$ cat src/rtl/dm_store_buffer.sv
// Load/store front end: FIFO store buffer that drains into the 8-bit data memory port when the core is idle.
// Optional feature macro: DM_SB_FWD_EN enables store-to-load forwarding (loads then only wait on a full buffer).
module dm_store_buffer #(
  parameter int AW       = 8,
  parameter int SB_DEPTH = 4
) (
  input  logic          clk,
  input  logic          reset,
  input  logic          req_valid,
  input  logic          req_store,
  input  logic [AW-1:0] req_addr,
  input  logic [7:0]    req_wdata,
  output logic          req_ready,
  output logic          ld_valid,
  output logic [7:0]    ld_data,
  output logic          sb_empty,
  output logic [AW-1:0] dm_access_addr,
  output logic          dm_read_en,
  output logic          dm_write_en,
  output logic [7:0]    dm_write_val,
  input  logic [7:0]    dm_read_i
);
  localparam int          DATA_W   = 8;
  localparam int          PW       = $clog2(SB_DEPTH);
  localparam logic [PW:0] FULL_CNT = (PW+1)'(SB_DEPTH);

  logic [AW-1:0]     sb_addr [SB_DEPTH];
  logic [DATA_W-1:0] sb_data [SB_DEPTH];
  logic [PW-1:0]     head;
  logic [PW-1:0]     tail;
  logic [PW:0]       count;
  logic              full;
  logic              accept;
  logic              push;
  logic              pop;
  logic              ld_accept;
  logic              fwd_hit;
  logic [DATA_W-1:0] fwd_data;

  assign full     = (count == FULL_CNT);
  assign sb_empty = (count == '0);

`ifdef DM_SB_FWD_EN
  assign req_ready = !full;

  // Scan oldest to youngest so the last match wins, giving the youngest store's data.
  always_comb begin
    logic [PW-1:0] idx;
    fwd_hit  = 1'b0;
    fwd_data = '0;
    idx      = '0;
    for (int i = 0; i < SB_DEPTH; i++) begin
      idx = head + PW'(i);
      if (((PW+1)'(i) < count) && (sb_addr[idx] == req_addr)) begin
        fwd_hit  = 1'b1;
        fwd_data = sb_data[idx];
      end
    end
  end
`else
  assign req_ready = req_store ? !full : sb_empty;
  assign fwd_hit   = 1'b0;
  assign fwd_data  = '0;
`endif

  assign accept    = req_valid && req_ready;
  assign push      = accept && req_store;
  assign ld_accept = accept && !req_store;
  // Drain only when no request is accepted, so read and write never share a cycle.
  assign pop       = !accept && !sb_empty;

  always_comb begin
    dm_access_addr = '0;
    dm_read_en     = 1'b0;
    dm_write_en    = 1'b0;
    dm_write_val   = '0;
    if (ld_accept && !fwd_hit) begin
      dm_read_en     = 1'b1;
      dm_access_addr = req_addr;
    end else if (pop) begin
      dm_write_en    = 1'b1;
      dm_access_addr = sb_addr[head];
      dm_write_val   = sb_data[head];
    end
  end

  // Stage boundary: buffer control and load result registers.
  always_ff @(posedge clk or posedge reset) begin
    if (reset) begin
      head     <= '0;
      tail     <= '0;
      count    <= '0;
      ld_valid <= 1'b0;
      ld_data  <= '0;
    end else begin
      ld_valid <= ld_accept;
      if (ld_accept) ld_data <= fwd_hit ? fwd_data : dm_read_i;
      if (push) begin
        tail  <= tail + PW'(1);
        count <= count + (PW+1)'(1);
      end else if (pop) begin
        head  <= head + PW'(1);
        count <= count - (PW+1)'(1);
      end
    end
  end

  // Entry payload needs no reset: count gates every read of it.
  always_ff @(posedge clk) begin
    if (push) begin
      sb_addr[tail] <= req_addr;
      sb_data[tail] <= req_wdata;
    end
  end
endmodule

$ cat config.mk
export PLATFORM = asap7
export DESIGN_NAME = dm_store_buffer
export DESIGN_NICKNAME = d
export VERILOG_FILES = /design/src/rtl/dm_store_buffer.sv
export SDC_FILE = /design/constraint.sdc
export NUM_CORES = 1
export LEC_CHECK = 0
export BUFFER_PORTS_ARGS = -buffer_cell BUFx2_ASAP7_75t_R
export CORE_UTILIZATION = 62
export CORNER = WC
export DETAILED_ROUTE_END_ITERATION = 10
export PLACE_DENSITY_LB_ADDON = 0.1
export SLEW_MARGIN = 15
export SYNTH_ARGS = -nofsm -noshare
export SYNTH_HDL_FRONTEND = slang
export SYNTH_SLANG_ARGS = --single-unit
$ cat constraint.sdc
# times in ps, capacitances in fF
create_clock -name clk -period 865 [get_ports clk]
set_clock_uncertainty 5 [all_clocks]
set_input_delay 129.75 -clock clk [delete_from_list [all_inputs] [get_ports clk]]
set_output_delay 129.75 -clock clk [all_outputs]
set_load 1 [all_outputs]
==> parameters.txt, run 1 <==
Parameter                              Value

Worst setup path
  Arrival time of data at the critical path endpoint ... 608 ps
  Capture instance of the worst register-to-register path ... sb_data[3][6]
  Critical path capture point type ... output pin
  Crit path from ... head[1]
  Category of the critical setup timing path ... reg -> out
  Critical path destination ... dm_access_addr[6]
  Reg-to-reg slack, setup ... 314 ps
  Worst Setup Start Kind ... flip-flop
  Worst Path Max Fanout ... 18
  FF-to-FF path depth ... 4
  Worst EP required ... 730 ps
  Startpoint of the most critical register-to-register path ... tail[1]

Synth
  Number of synthesis warnings ... 1
  Distinct cell type count of the synthesized netlist ... 26
  Ys flop type ... DFFHQNx1_ASAP7_75t_R
  Count of mapped cells out of synthesis ... 438
  Post-synthesis register bit count ... 80
  Mean Syn Cell Area ... roughly 0.13 µm²
  Portion of synthesized cell area occupied by the leading cell type ... 0.329
  Synth async-reset ratio ... 0.200
  Library cell occupying the most area in the post-synthesis netlist ... DFFHQNx1_ASAP7_75t_R
  Most numerous cell in the Yosys netlist ... INVx1_ASAP7_75t_R
  Area of the mapped netlist ... approximately 57 µm²
  Cell types with the largest area share after synthesis ... DFFHQNx1_ASAP7_75t_R, DFFASRHQNx1_ASAP7_75t_R, NAND2x1_ASAP7_75t_R
  Most frequent cells after synthesis ... INVx1_ASAP7_75t_R, DFFHQNx1_ASAP7_75t_R, NAND2x1_ASAP7_75t_R
  Sequential fraction of the synthesis area ... 0.435

Floorplan
  Area enclosed by the die boundary ... between 100 and 150 µm²
  Effective utilization at floorplan ... 0.632
  I/O pins ... 57
  Die W ... 11.6 µm
  Standard-cell rows ... 35
  Die Y ... 11.6 µm
  Area of the core ... 89.8 µm²

Placement
  Port Buffer Count ... between 50 and 60
  Detailed Place HPWL ... 651 µm
  Worst-case setup slack after placement ... between 200 and 250 ps
  Global placement routability congestion ... 0.523
  Cell count after placement ... about 550

Timing
  Final max-slew violation count ... 0
  Fin worst setup slack ... 122 ps
  Worst-Margin Slew ... 260 ps
  Setup repair after global routing missed its margin ... false
  Slew margin rel. ... 0.188
  Shortest clock period the worst path allows after layout ... 743 ps
  Ratio of final minimum period to clock period ... 0.859
  Setup TNS ... 0 ps
  # setup viols final ... 0
  Achievable Freq ... 1350 MHz
  Hold Fails Final Rpt ... 0

Layout
  Net count, final ... 521
  Share of layout cells above drive strength 1 ... 0.408
  Number of non-filler instances in the completed layout ... 568
  Ant. Diodes ... 0
  Area added between synthesis and finish ... 9.93%

Detailed routing
  Average detailed-routed wire length per instance ... roughly 1.8 µm
  Remaining routing DRC violations ... 0
  Post-DR vias/cell ... approximately 6.9
  Count of nets left with antenna violations after detail routing ... 0
  Post-detailed-routing wire length ... slightly above 1000 µm
  Via count ... 3931
  Total iterations of the first detailed-routing run ... 5
  Starting DRC count in detailed routing ... between 100 and 150

CTS
  CTS tree ... built
  CTS clock-pin slew for the worst setup and hold paths ... 62 ps
  Clock Latency Late Sink ... between 90 and 100 ps
  Number of hold buffers added after CTS ... 0
  Number of resized instances in the post-cts repair step ... 0
  Sink Count ... 80
  Number of H-tree branching levels ... 3
  Buffers from clock root to sink, at most ... 2
  Cts bufs inserted ... 9
  Root buffer cell ... BUFx2_ASAP7_75t_R
  Postcts setup bufs ... 0

Min path
  HP Class ... in -> reg

Global route
  Via count of the first global-routing pass ... 3732
  Total gr overflow ... 0
  GRT Resource Usage Total ... 0.0959
  Largest net degree at the start of global routing ... 67
  Global-route wire length before repair ... 1690 µm

Power
  Leakage ... 667 nW
  Internal power of the cells ... between 300 and 400 µW
  Part of the total power dissipated in combinational logic ... 0.483
  Net Sw Frac ... 0.339
  Worst vdd rail ir drop ... 3.00 mV
  Clock group share of total power ... 0.107
  Net load switching power ... 159 µW
  P per Cell Area ... 7520 mW/mm²
  Portion of total power attributed to sequential cells ... 0.410

Run status
  Outcome ... complete, no violations

Job
  Max-Cap Viols ... 0
-- state kept, by name, indices dropped and copies added (netlist names) --
name	cells
sb_data	32
count	3
ld_data	8
tail	2
head	2
ld_valid	1
sb_addr	32
-- per-layer routing --
metal	vias to the layer above	GRT usage	wire length (µm)
M4	50	0.0202	90
M7	-	0	0
M2	2103	0.222	394
M5	2	0.0323	39
M6	0	0	2
M1	1540	-	-
M3	236	0.194	507
-- through the flow --
| step | power [mW] | util | hold slack [ps] | instance area (µm²) |
|---|---|---|---|---|
| finish | 0.470 | 0.695 | 55.5 | 62.4 |
| global route | 0.488 | 0.695 | 51.0 | 62.4 |
| CTS | 0.471 | 0.695 | 55.4 | 62.4 |
| detailed placement | 0.423 | 0.678 | 92.0 | 60.9 |
| global placement | 0.421 | 0.678 | 89.7 | 60.9 |
| floorplan | 0.388 | - | 85.5 | 57.5 |
-- logic make-up (layout without fill, tap and decap cells) --
| group | count (synthesis) | count (layout) | synth area share |
|---|---|---|---|
| buffers and inverters | 97 | 142 | 0.104 |
| flip-flops | 80 | 80 | 0.435 |
| XOR/XNOR | 5 | 5 | 0.0146 |
| other | 1 | 16 | 0.000770 |
| AO/OA/AOI/OAI | 154 | 154 | 0.283 |
| AND/OR/NAND/NOR | 101 | 101 | 0.161 |
-- power by group through the flow --
stage | clock, mW | combinational [mW] | sequential (mW)
3_5_place_dp | 0 | 0.227 | 0.197
4_1_cts | 0.0503 | 0.228 | 0.193
6_report | 0.0503 | 0.227 | 0.193
5_1_grt | 0.0526 | 0.240 | 0.196
2_1_floorplan | 0 | 0.197 | 0.192
3_3_place_gp | 0 | 0.225 | 0.196
-- placed cells by master, fill, tap and decap left out --
| cell | instances |
|---|---|
| AND2x2_ASAP7_75t_R | 2 |
| AND2x4_ASAP7_75t_R | 2 |
| AND3x1_ASAP7_75t_R | 34 |
| AND4x1_ASAP7_75t_R | 1 |
| AO21x1_ASAP7_75t_R | 28 |
| AO21x2_ASAP7_75t_R | 31 |
| AO32x1_ASAP7_75t_R | 1 |
| AOI21x1_ASAP7_75t_R | 17 |
| BUFx2_ASAP7_75t_R | 71 |
| BUFx24_ASAP7_75t_R | 1 |
| BUFx6f_ASAP7_75t_R | 1 |
| DFFASRHQNx1_ASAP7_75t_R | 16 |
| DFFHQNx1_ASAP7_75t_R | 64 |
| INVx1_ASAP7_75t_R | 65 |
| INVx2_ASAP7_75t_R | 1 |
| INVx3_ASAP7_75t_R | 3 |
| NAND2x1_ASAP7_75t_R | 50 |
| NAND2x2_ASAP7_75t_R | 3 |
| OA211x2_ASAP7_75t_R | 35 |
| OA21x2_ASAP7_75t_R | 41 |
| OAI21x1_ASAP7_75t_R | 1 |
| OR2x2_ASAP7_75t_R | 8 |
| OR4x2_ASAP7_75t_R | 1 |
| TIEHIx1_ASAP7_75t_R | 16 |
| XNOR2x1_ASAP7_75t_R | 2 |
| XNOR2x2_ASAP7_75t_R | 3 |
-- final cells by class --
type | count | area (µm²)
Clock buffer | 14 | 1.39
Clock inverter | 2 | 0.146
Fill cell | 515 | 27.4
Inverter | 67 | 2.97
Multi-Input combinational cell | 260 | 26.1
Sequential cell | 80 | 24.7
Tap cell | 70 | 2.04
Tie cell | 16 | 0.700
Timing Repair Buffer | 59 | 4.37
-- worst min-delay path by stage --
stage	from	to	cells after the start
after detailed placement	sb_addr[3][6]	sb_addr[3][6]	2
after floorplan	tail[0]	tail[0]	1
after global routing	req_wdata[3]	sb_data[0][3]	2
final	req_addr[5]	sb_addr[1][5]	2
after CTS	req_addr[5]	sb_addr[1][5]	2
after global placement	tail[0]	tail[0]	1
-- worst max-delay path, cell delays in order, from the launching register on --
cell                     delay [ps]
DFFASRHQNx1_ASAP7_75t_R         181
INVx1_ASAP7_75t_R               118
OA211x2_ASAP7_75t_R             102
OA21x2_ASAP7_75t_R               38
AO21x2_ASAP7_75t_R               38
BUFx2_ASAP7_75t_R                31
(Power assumes the default switching activity.)
==> run 2, diff against run 1 <==
Settings changed: BUFFER_PORTS_ARGS -buffer_cell BUFx2_ASAP7_75t_R to -buffer_cell BUFx4_ASAP7_75t_R.
==> run 2 against run 1 <==
Effect of this change: fmax is 0.42% lower; sequential cell count unchanged; combinational power increased by 6%; register-to-register slack worse by 6 ps; sequential share of layout area is 1.3 points lower; non-clock buffer count grew 2; wire length increased by 0.68%; worst setup slack got worse by 3.2 ps; via count decreased by 0.48%; core utilization grew 2.3 points; critical path type unchanged; critical endpoint unchanged; largest cell class unchanged; largest power group unchanged.
==> parameters.txt, run 2 (synthesis gave the netlist of run 1 again) <==
Parameter                              Value

Run status
  Outcome ... complete, no violations

Worst setup path
  Cell at the slowest stage of the critical path ... DFFASRHQNx1_ASAP7_75t_R
  Startpoint of the most critical register-to-register path ... tail[1]
  Worst EP required ... 730 ps
  Worst Path Max Fanout ... 18
  Ordered cell list for the critical path ... INVx1 -> OA211x2 -> OA21x2 -> AO21x2 -> BUFx4
  Delay contributed by the slowest stage of the critical path ... 178 ps
  Category of the critical setup timing path ... reg -> out
  Worst Setup Start Kind ... flip-flop
  Capture instance of the worst register-to-register path ... sb_data[3][0]
  Critical path capture point type ... output pin
  Arrival time of data at the critical path endpoint ... 612 ps
  Reg-to-reg slack, setup ... 307 ps
  FF-to-FF path depth ... 4

CTS
  Cts bufs inserted ... 9
  Number of resized instances in the post-cts repair step ... 0
  Buffers from clock root to sink, at most ... 2
  Clock Latency Late Sink ... 100 ps
  CTS clock-pin slew for the worst setup and hold paths ... 65 ps
  Postcts setup bufs ... 0
  CTS tree ... built
  Root buffer cell ... BUFx2_ASAP7_75t_R
  Number of hold buffers added after CTS ... 0
  Number of H-tree branching levels ... 3
  Sink Count ... 80

Global route
  Global-route wire length before repair ... 1690 µm
  GRT Resource Usage Total ... 0.0960
  Largest net degree at the start of global routing ... 35
  Via count of the first global-routing pass ... 3632
  Total gr overflow ... 0

Layout
  Net count, final ... 523
  Share of layout cells above drive strength 1 ... 0.410
  Biggest registers after layout ... sb_addr (32), sb_data (32), ld_data (8)
  Area added between synthesis and finish ... 13.6%
  Number of non-filler instances in the completed layout ... between 500 and 600
  Most frequent cells in the layout ... INVx1_ASAP7_75t_R, DFFHQNx1_ASAP7_75t_R, BUFx4_ASAP7_75t_R
  Commonest non-fill, non-tap cell in the layout ... INVx1_ASAP7_75t_R
  Final Core Density ... 0.718
  Ant. Diodes ... 0
  Area of all placed cells without fillers ... 64.5 µm²
  Fillcell total ... between 400 and 500

Placement
  Port Buffer Count ... 56
  Total placed instance area ... 62.7 µm²
  Worst-case setup slack after placement ... 235 ps
  Detailed Place HPWL ... 669 µm
  Cell count after placement ... between 500 and 600
  Global placement routability congestion ... 0.529

Floorplan
  Effective utilization at floorplan ... 0.632
  I/O pins ... 57
  Area enclosed by the die boundary ... 134 µm²
  Die W ... 11.6 µm
  Area of the core ... 89.8 µm²
  Die Y ... 11.6 µm
  Standard-cell rows ... 35

Timing
  Final max-slew violation count ... 0
  Slew margin rel. ... 0.251
  Fin worst setup slack ... 119 ps
  Hold Fails Final Rpt ... 0
  Achievable Freq ... 1340 MHz
  Setup repair after global routing missed its margin ... false
  Ratio of final minimum period to clock period ... 0.863
  Worst-Margin Slew ... between 200 and 250 ps
  Shortest clock period the worst path allows after layout ... 746 ps
  # setup viols final ... 0
  Setup TNS ... 0 ps

Power
  Portion of total power attributed to sequential cells ... 0.400
  Internal power of the cells ... ~320 µW
  Leakage ... 720 nW
  Net load switching power ... 161 µW
  Worst vdd rail ir drop ... about 2.2 mV
  Clock group share of total power ... 0.107
  Net Sw Frac ... 0.331
  Part of the total power dissipated in combinational logic ... 0.493
  P per Cell Area ... approximately 7500 mW/mm²

Detailed routing
  Via count ... between 3k and 4k
  Detailed-routing wirelength on M2 ... 410 µm
  Total length of routed M4 wires ... roughly 100 µm
  Remaining routing DRC violations ... 0
  Average detailed-routed wire length per instance ... 1.83 µm
  M3 wire len ... 495 µm
  Starting DRC count in detailed routing ... 68
  Post-detailed-routing wire length ... 1040 µm
  Post-DR vias/cell ... between 6 and 7
  Total iterations of the first detailed-routing run ... 4
  Count of nets left with antenna violations after detail routing ... 0

Min path
  Min-Delay Startpoint ... req_wdata[3]
  HP Class ... in -> reg
  Number of instances on the worst hold path ... 2
  Capture endpoint of the worst hold path ... sb_data[0][3]

Job
  Max-Cap Viols ... 0
[run 2: area by class of cell]
cell class / count / area (µm²) / share of cell area
multi-input combinational: 260 / 26.1 / 0.405
sequential: 80 / 24.7 / 0.383
timing repair buffer: 61 / 6.14 / 0.0952
inverter: 67 / 2.97 / 0.0461
tap: 70 / 2.04 / 0.0316
clock buffer: 13 / 1.36 / 0.0210
tie: 16 / 0.700 / 0.0108
clock inverter: 3 / 0.467 / 0.00723
[run 2: worst max path at each step]
stage | start | to | slack, ps | cells after the start
detailed placement | head[1] | dm_access_addr[6] | 235 | 5
global route | head[1] | dm_access_addr[6] | 88 | 5
CTS | head[1] | dm_access_addr[6] | 116 | 5
finish | head[1] | dm_access_addr[6] | 119 | 5
floorplan | count[1] | dm_access_addr[6] | 393 | 5
global placement | head[1] | dm_access_addr[6] | 234 | 5
[run 2: worst max-delay path: cells and delay by family (launching register included)]
| kind | cells | cell delay, ps |
|---|---|---|
| AOI/OAI and AO/OA | 3 | 177 |
| buffers and inverters | 2 | 156 |
| DFF | 1 | 178 |
[run 2: power groups by stage]
stage / clock (mW) / sequential (mW) / combinational, mW
after global routing: 0.0545 / 0.198 / 0.252
after detailed placement: 0 / 0.199 / 0.239
after floorplan: 0 / 0.192 / 0.197
after CTS: 0.0522 / 0.195 / 0.241
after global placement: 0 / 0.198 / 0.237
final: 0.0519 / 0.195 / 0.240
[run 2: through the flow]
step / power, mW / hold slack (ps)
after detailed placement: 0.438 / 92.1
after CTS: 0.488 / 62.1
after global placement: 0.435 / 90.4
after floorplan: 0.388 / 85.5
after global routing: 0.504 / 54.2
final: 0.486 / 64.0
[run 2: per-layer routing]
metal  vias up  track usage  part of all wire
M7           -            0                 0
M2        2101        0.226              0.39
M3         226        0.190              0.48
M6           0            0                 0
M1        1542            -                 -
M4          43       0.0238             0.094
M5           0       0.0296             0.036
==> run 3, diff against run 2 <==
Settings changed: CTS_BUF_LIST set to BUFx2_ASAP7_75t_R.
==> run 3 against run 2 <==
Effect of this change: global-route usage about the same; sequential cell count unchanged; fmax down 0.21%; first-iteration DRC count up 1.5%.
==> parameters.txt, run 3 (synthesis gave the netlist of run 1 again) <==
Parameter                              Value

Run status
  Outcome ... complete, no violations

Timing
  Fin worst setup slack ... about 120 ps
  Ratio of final minimum period to clock period ... 0.865
  Setup TNS ... 0 ps
  Setup repair after global routing missed its margin ... false
  Worst-Margin Slew ... between 200 and 250 ps
  Slew margin rel. ... 0.253
  Final max-slew violation count ... 0
  Hold Fails Final Rpt ... 0
  Fin Hold WS ... 62.8 ps
  Shortest clock period the worst path allows after layout ... 748 ps
  Achievable Freq ... 1340 MHz
  # setup viols final ... 0

CTS
  Postcts setup bufs ... 0
  CTS clock-pin slew for the worst setup and hold paths ... 65 ps
  CTS tree ... built
  Number of hold buffers added after CTS ... 0
  Number of H-tree branching levels ... 3
  Buffers from clock root to sink, at most ... 2
  Cts bufs inserted ... 9
  Clock Latency Late Sink ... 101 ps
  Sink Count ... 80
  Number of resized instances in the post-cts repair step ... 0
  Root buffer cell ... BUFx2_ASAP7_75t_R

Worst setup path
  Worst EP required ... 730 ps
  Startpoint of the most critical register-to-register path ... tail[1]
  Crit path from ... head[1]
  Reg-to-reg slack, setup ... 308 ps
  Critical path capture point type ... output pin
  FF-to-FF path depth ... 4
  Worst Setup Start Kind ... flip-flop
  Arrival time of data at the critical path endpoint ... 613 ps
  Capture instance of the worst register-to-register path ... sb_data[3][0]
  Worst Path Max Fanout ... 18
  Category of the critical setup timing path ... reg -> out

Global route
  Largest net degree at the start of global routing ... 35
  M4 capacity usage during global routing ... 0.0282
  Via count of the first global-routing pass ... about 3.6k
  M3 usage in global routing ... 0.189
  Global-route wire length before repair ... 1680 µm
  Top Usage Layer GRT ... M2
  Total gr overflow ... 0
  GRT Resource Usage Total ... 0.0957
  Global routing usage on M2 ... 0.225

Layout
  Area added between synthesis and finish ... 12.8%
  Share of layout cells above drive strength 1 ... 0.410
  Fillcell total ... 482
  Net count, final ... 523
  Area of all placed cells without fillers ... ~64 µm²
  Ant. Diodes ... 0
  Final Core Density ... 0.714
  Commonest non-fill, non-tap cell in the layout ... INVx1_ASAP7_75t_R
  Most frequent cells in the layout ... INVx1_ASAP7_75t_R, DFFHQNx1_ASAP7_75t_R, BUFx4_ASAP7_75t_R
  Number of non-filler instances in the completed layout ... 570
  Biggest registers after layout ... sb_addr (32), sb_data (32), ld_data (8)

Job
  Max-Cap Viols ... 0

Floorplan
  Die W ... ~12 µm
  Effective utilization at floorplan ... 0.632
  I/O pins ... 57
  Area of the core ... 89.8 µm²
  Standard-cell rows ... 35
  Area enclosed by the die boundary ... approximately 130 µm²
  Die Y ... around 12 µm

Detailed routing
  Via count ... 3944
  Remaining routing DRC violations ... 0
  Post-detailed-routing wire length ... 1030 µm
  Total iterations of the first detailed-routing run ... 4
  Average detailed-routed wire length per instance ... 1.81 µm
  Post-DR vias/cell ... 6.92
  Starting DRC count in detailed routing ... 69
  Count of nets left with antenna violations after detail routing ... 0

Placement
  Cell count after placement ... 554
  Worst-case setup slack after placement ... roughly 240 ps
  Total placed instance area ... between 60 and 70 µm²
  Port Buffer Count ... 56
  Detailed Place HPWL ... between 600 and 700 µm
  Global placement routability congestion ... 0.529

Min path
  Number of instances on the worst hold path ... 2
  HP Class ... in -> reg
  Capture endpoint of the worst hold path ... sb_data[0][3]
  Min-Delay Startpoint ... req_wdata[3]

Power
  P per Cell Area ... roughly 7400 mW/mm²
  Worst vdd rail ir drop ... 2.19 mV
  Total chip power ... around 480 µW
  Leakage ... 710 nW
-- run 3: worst max path at each step --
stage                             end  slack (ps)  depth (start not counted)
floorplan           dm_access_addr[6]         393                          5
global placement    dm_access_addr[6]         234                          5
detailed placement  dm_access_addr[6]         235                          5
CTS                 dm_access_addr[6]         115                          5
global route        dm_access_addr[6]          86                          5
finish              dm_access_addr[6]         117                          5
-- run 3: routing by layer --
metal / vias up / routed length, µm
M1: 1542 / -
M3: 237 / 490
M4: 39 / 97
M5: 0 / 36
M6: 0 / 0
M2: 2126 / 410
M7: - / 0
-- run 3: layout make-up --
class / count / area (µm²) / share of cell area
Multi-Input combinational cell: 260 / 26.1 / 0.407
Sequential cell: 80 / 24.7 / 0.386
Timing Repair Buffer: 61 / 6.14 / 0.0958
Inverter: 67 / 2.97 / 0.0464
Tap cell: 70 / 2.04 / 0.0318
Clock buffer: 11 / 0.802 / 0.0125
Tie cell: 16 / 0.700 / 0.0109
Clock inverter: 5 / 0.612 / 0.00955
-- run 3: critical path, cell delays in order, from the launching register on --
cell and delay, ps:
DFFASRHQNx1_ASAP7_75t_R 178, INVx1_ASAP7_75t_R 116, OA211x2_ASAP7_75t_R 100, OA21x2_ASAP7_75t_R 38
AO21x2_ASAP7_75t_R 39, BUFx4_ASAP7_75t_R 40
-- run 3: report_power, final --
part | total, mW | switching, mW | internal [mW] | leakage, nW
Sequential | 0.194 | 0.0318 | 0.162 | 236
Clock | 0.0420 | 0.0298 | 0.0122 | 16.5
Combinational | 0.239 | 0.0989 | 0.140 | 457
Total | 0.476 | 0.160 | 0.315 | 710
